==> src/rtl/demux_sched_if.sv <==
// Handshake bundle between one producer, demux_sched and its N consumers.
// The producer/consumer side uses master; the scheduler uses slave.
interface demux_sched_if #(
    parameter int N = 8,
    parameter int W = 8
);
    logic [N-1:0] EN;
    logic [W-1:0] DIN;
    logic         DIN_VALID;
    logic         DIN_READY;
    logic [W-1:0] Y;
    logic [N-1:0] Y_VALID;
    logic [N-1:0] Y_READY;
    logic [2:0]   SEL;
    logic         BUSY;

    modport master (
        output EN, DIN, DIN_VALID, Y_READY,
        input  DIN_READY, Y, Y_VALID, SEL, BUSY
    );

    modport slave (
        input  EN, DIN, DIN_VALID, Y_READY,
        output DIN_READY, Y, Y_VALID, SEL, BUSY
    );
endinterface

==> src/rtl/demux_sched.sv <==
// Burst demultiplexer: BURST beats per enabled channel, round-robin,
// through a one-entry output slot shared by all channels.
module demux_sched #(
    parameter int N     = 8,
    parameter int W     = 8,
    parameter int BURST = 4
) (
    input logic          CLK,
    input logic          RESET,
    demux_sched_if.slave bus
);
    typedef enum logic [1:0] {
        IDLE,
        SEEK,
        SEND
    } state_t;

    localparam logic [3:0] BURST_C = 4'(BURST);

    state_t       state_q, state_d;
    logic [2:0]   sel_q, sel_d;
    logic [3:0]   acc_q, acc_d;
    logic         full_q, full_d;
    logic [W-1:0] y_q, y_d;

    logic         ch_en;
    logic         din_ready;
    logic         take;
    logic         give;
    logic         burst_done;
    logic [2:0]   seek_sel;
    logic [N-1:0] y_valid;

    assign ch_en = bus.EN[sel_q];

    // Descending scan so the nearest enabled channel at or above sel wins.
    always_comb begin
        seek_sel = sel_q;
        for (int i = N - 1; i >= 0; i--) begin
            if (bus.EN[3'(int'(sel_q) + i)]) begin
                seek_sel = 3'(int'(sel_q) + i);
            end
        end
    end

    always_comb begin
        din_ready  = (state_q == SEND) && ch_en
                  && (acc_q < BURST_C)
                  && (!full_q || bus.Y_READY[sel_q]);
        take       = bus.DIN_VALID && din_ready;
        give       = full_q && bus.Y_READY[sel_q];
        burst_done = (acc_q == BURST_C) || !ch_en;

        state_d = state_q;
        sel_d   = sel_q;
        acc_d   = acc_q;
        full_d  = take ? 1'b1 : (give ? 1'b0 : full_q);
        y_d     = take ? bus.DIN : y_q;

        unique case (state_q)
            IDLE: begin
                if (|bus.EN) state_d = SEEK;
            end
            SEEK: begin
                if (|bus.EN) begin
                    state_d = SEND;
                    sel_d   = seek_sel;
                end else begin
                    state_d = IDLE;
                end
            end
            SEND: begin
                acc_d = acc_q + 4'(take);
                // Leave only once the slot beat has gone to this channel.
                if (burst_done && !take && (!full_q || give)) begin
                    state_d = SEEK;
                    sel_d   = sel_q + 3'd1;
                    acc_d   = '0;
                end
            end
            default: state_d = IDLE;
        endcase
    end

    always_ff @(posedge CLK) begin
        if (RESET) begin
            state_q <= IDLE;
            sel_q   <= '0;
            acc_q   <= '0;
            full_q  <= 1'b0;
            y_q     <= '0;
        end else begin
            state_q <= state_d;
            sel_q   <= sel_d;
            acc_q   <= acc_d;
            full_q  <= full_d;
            y_q     <= y_d;
        end
    end

    always_comb begin
        y_valid        = '0;
        y_valid[sel_q] = full_q;
    end

    assign bus.DIN_READY = din_ready;
    assign bus.Y         = y_q;
    assign bus.Y_VALID   = y_valid;
    assign bus.SEL       = sel_q;
    assign bus.BUSY      = (state_q != IDLE);
endmodule

==> src/flat_wrapper.sv <==
// flat-port wrapper written by rule: the top's interface ports become plain ports
module demux_sched_flat 
#(
    parameter int N     = 8,
    parameter int W     = 8,
    parameter int BURST = 4
)
  (CLK, RESET, bus_EN, bus_DIN, bus_DIN_VALID, bus_Y_READY, bus_DIN_READY, bus_Y, bus_Y_VALID, bus_SEL, bus_BUSY);
  demux_sched_if #(.N(N), .W(W)) bus_i ();
  input logic CLK;
  input logic RESET;
  input wire logic [$bits(bus_i.EN)-1:0] bus_EN;
  input wire logic [$bits(bus_i.DIN)-1:0] bus_DIN;
  input wire logic [$bits(bus_i.DIN_VALID)-1:0] bus_DIN_VALID;
  input wire logic [$bits(bus_i.Y_READY)-1:0] bus_Y_READY;
  output wire logic [$bits(bus_i.DIN_READY)-1:0] bus_DIN_READY;
  output wire logic [$bits(bus_i.Y)-1:0] bus_Y;
  output wire logic [$bits(bus_i.Y_VALID)-1:0] bus_Y_VALID;
  output wire logic [$bits(bus_i.SEL)-1:0] bus_SEL;
  output wire logic [$bits(bus_i.BUSY)-1:0] bus_BUSY;
  assign bus_i.EN = bus_EN;
  assign bus_i.DIN = bus_DIN;
  assign bus_i.DIN_VALID = bus_DIN_VALID;
  assign bus_i.Y_READY = bus_Y_READY;
  assign bus_DIN_READY = bus_i.DIN_READY;
  assign bus_Y = bus_i.Y;
  assign bus_Y_VALID = bus_i.Y_VALID;
  assign bus_SEL = bus_i.SEL;
  assign bus_BUSY = bus_i.BUSY;
  demux_sched #(.N(N), .W(W), .BURST(BURST)) u_core (.CLK(CLK), .RESET(RESET), .bus(bus_i));
endmodule
==> config.mk <==
export PLATFORM = ihp-sg13g2
export DESIGN_NAME = demux_sched_flat
export DESIGN_NICKNAME = d
export VERILOG_FILES = /design/src/rtl/demux_sched_if.sv /design/src/rtl/demux_sched.sv /design/src/flat_wrapper.sv
export SDC_FILE = /design/constraint.sdc
export NUM_CORES = 1
export LEC_CHECK = 0
export ABC_AREA = 1
export BUFFER_PORTS_ARGS = -buffer_cell sg13g2_buf_2
export CAP_MARGIN = 10
export CORE_UTILIZATION = 39
export DETAILED_ROUTE_END_ITERATION = 10
export PLACE_DENSITY_LB_ADDON = 0.08
export SETUP_SLACK_MARGIN = 0.15
export SYNTH_ARGS = -nofsm -noshare
export SYNTH_HDL_FRONTEND = slang
export SYNTH_SLANG_ARGS = --single-unit
==> constraint.sdc <==
create_clock -name CLK -period 2.82 [get_ports CLK]
set_input_delay 0.141 -clock CLK [delete_from_list [all_inputs] [get_ports CLK]]
set_output_delay 0.141 -clock CLK [all_outputs]
set_load 0.005 [all_outputs]
==> metrics.md <==
| Metric | Value |
|---|---|
| Top FF cell, synth | dfrbpq_1 |
| RSZ-0062 raised after global routing | no |
| Total gr overflow | 0 |
| Row count | 22 |
| Fin crit share | 61.7% |
| Initial antenna violation count | 0 |
| Slew Limit Fails | 0 |
| 1st-pass router iterations | 4 |
| Mapped Cells | around 250 |
| Power Dens Cells | 380 nW/µm² |
| Arr. time, crit path | ~1.8 ns |
| Yosys reg bits | 18 |
| Critical Path Start Type | flip-flop |
| Yosys warning total | 1 |
| Min Tclk post-route | 1.74 ns |
| Clock sink count | 18 |
| Placer Congestion | around 0.44 |
| Crit Path Max Fanout | 8 |
| Fin Clk Skew | 0.00123 ns |
| Global-route wire length before repair | 9600 µm |
| Max-cap violation count | 0 |
| Fillers | 462 |
| Postcts setup bufs | 0 |
| Number of global-route vias before repair | 1731 |
| DP HPWL | 5000 µm |
| Resized Gates After CTS | 0 |
| Nets@finish | 352 |
| DP Area | 3320 µm² |
| Final setup vio count | 0 |
| # H-tree levels | 2 |
| # DRC | 0 |
| Final Hold Viols | 0 |
| Mapped Area | 2820 µm² |
| Leak | between 200 and 250 nW |
| Achievable Freq | 0.575 GHz |
| Die height | 120 µm |
| Worst-path clk slew | around 0.04 ns |
| Worst Tran Pin Value | 0.251 ns |
| Die Span X | 120 µm |
| Sequential share of the synthesized area | 31.3% |
| Total track usage | 5.89% |
| Max VDD drop | 4070 µV |
| Initial core utilization | approximately 40% |
| Area Overhead vs Synth | 20.7% |
| Final antenna-violating net count | 0 |
| Diode count | 0 |
| Critical path data required time | 2.89 ns |
| Combined flip-flop and latch cell area | 882 µm² |
| Skew-Pair Late Insertion Delay | 0.19 ns |
| Critical path type | reg2reg |
| Vias per Instance | 4.99 |
| Average wire per standard cell | roughly 18 µm |
| Total number of vias | about 1.6k |
| Metal4 WL | ~5 µm |
| Die area | 14400 µm² |
| Cts hold-fix bufs | 0 |
| Max_slew headroom | between 80% and 90% |
| DRT Metal2 WL | slightly above 3000 µm |
| Pins over their fanout limit | 0 |
| Syn_area_per_cell | ~11 µm² |
| Routed wl Metal3 | 2930 µm |
| Share of layout cells above drive strength 1 | 20.0% |
| Iter 0 DRT Violations | just under 70 |
| CTS tree | done |
| Area of the multi-input gates | 1620 µm² |
| Hold WS | about 0.084 ns |
| Root Buffer | buf_4 |
| Total CTS buffers | 5 |
| IO Pins | 48 |
| Largest net degree at the start of global routing | 9 |
| Wirelength, routed | 5960 µm |
| Max Buffers Root-to-Sink | 2 |
| Tot Pwr | 1.29 mW |
| Post-synth cell types | 25 |
| Status | completed |
| Setup TNS | 0 ns |
| Worst Setup End Kind | flip-flop |
| Final cell area excluding filler cells | between 3000 and 4000 µm² |
| Hold WC Path Type | in2reg |
| Core area | 7030 µm² |
| # port buffers | 47 |
| Tap Count | 0 |
==> path summary, 6_finish.rpt <==
| kind | slack (ns) | startpoint | cells after the start | to |
|---|---|---|---|---|
| max | 1.08 | u_core.bus.SEL[0] | 12 | u_core.bus.Y[7] |
| min reg2reg | 0.29 | u_core.bus.Y[3] | 2 | u_core.bus.Y[3] |
| min | 0.08 | RESET | 2 | u_core.state_q[1] |
| max reg2reg | 1.08 | u_core.bus.SEL[0] | 12 | u_core.bus.Y[7] |
==> critical path: stages, from the launching register on <==
cell      delay (ns)
dfrbpq_1        0.30
buf_1           0.21
nand2_1         0.11
nand3_1         0.09
nand3_1         0.09
nand2_1         0.10
nand2_2         0.07
nor2b_2         0.08
nand2_2         0.12
buf_1           0.14
buf_1           0.15
o21ai_1         0.12
a21oi_1         0.05
==> cell families (layout without fill, tap and decap cells) <==
group | Yosys count | after routing | synth area share (%)
simple gates | 155 | 155 | 44.0
buf+inv | 40 | 96 | 10.9
compound gates | 32 | 32 | 10.6
flops | 18 | 18 | 31.3
xor+xnor | 6 | 6 | 3.09
other cells | 1 | 18 | 0.257
==> through the flow <==
step / worst slack [ns] / instances / utilization [%]
6_report: 1.08 / 325 / 48.5
5_1_grt: 0.846 / 325 / 48.5
4_1_cts: 1.08 / 325 / 48.5
3_5_place_dp: 1.11 / 318 / 47.3
3_3_place_gp: 1.12 / 318 / 47.3
2_1_floorplan: 1.53 / 269 / -
==> area by class of cell <==
type | count | area share [%]
Clock inverter | 2 | 0.320
Tie cell | 18 | 3.84
Inverter | 34 | 5.86
Clock buffer | 5 | 2.13
Multi-Input combinational cell | 193 | 47.7
Timing Repair Buffer | 55 | 14.2
Sequential cell | 18 | 25.9
==> power breakdown <==
group          internal (mW)  switching (mW)  total (mW)
Sequential             0.393          0.0256       0.418
Combinational          0.264           0.483       0.747
Clock                 0.0672          0.0603       0.128
==> state kept, by name (all words and copies together) (netlist names) <==
name            count
u_core.bus.Y        8
u_core.bus.SEL      3
u_core.full_q       1
u_core.state_q      2
u_core.acc_q        4
==> cells in the mapped netlist, types with 2 or more instances <==
cell	n	area, µm²
a21oi_1	17	154
a22oi_1	2	21.7
buf_4	2	29.0
buf_8	3	70.8
dfrbpq_1	18	882
inv_1	30	163
inv_2	2	14.5
inv_4	2	21.8
nand2_1	72	523
nand2_2	5	54.4
nand2b_1	3	27.2
nand3_1	21	191
nand4_1	2	21.8
nor2_1	40	290
nor2b_1	3	27.2
nor3_1	4	36.3
nor3_2	2	32.7
o21ai_1	12	109
xnor2_1	6	87.1
==> routing by layer <==
layer   track usage, %  up-vias  part of all wire [%]
Metal2            13.4      688                    51
Metal1               -      932                     -
Metal5               0        -                     0
Metal3            10.5        3                    49
Metal4               0        0                 0.084
==> layout by cell type (no fill, tap or decap), types with 6 or more instances in the layout <==
cell type and n:
nand3_1 21, buf_1 8, tiehi 18, nor2_1 40
o21ai_1 12, a21oi_1 17, buf_2 47, xnor2_1 6
nand2_1 72, inv_1 32, dfrbpq_1 18
Power figures use the tool's default switching activity.
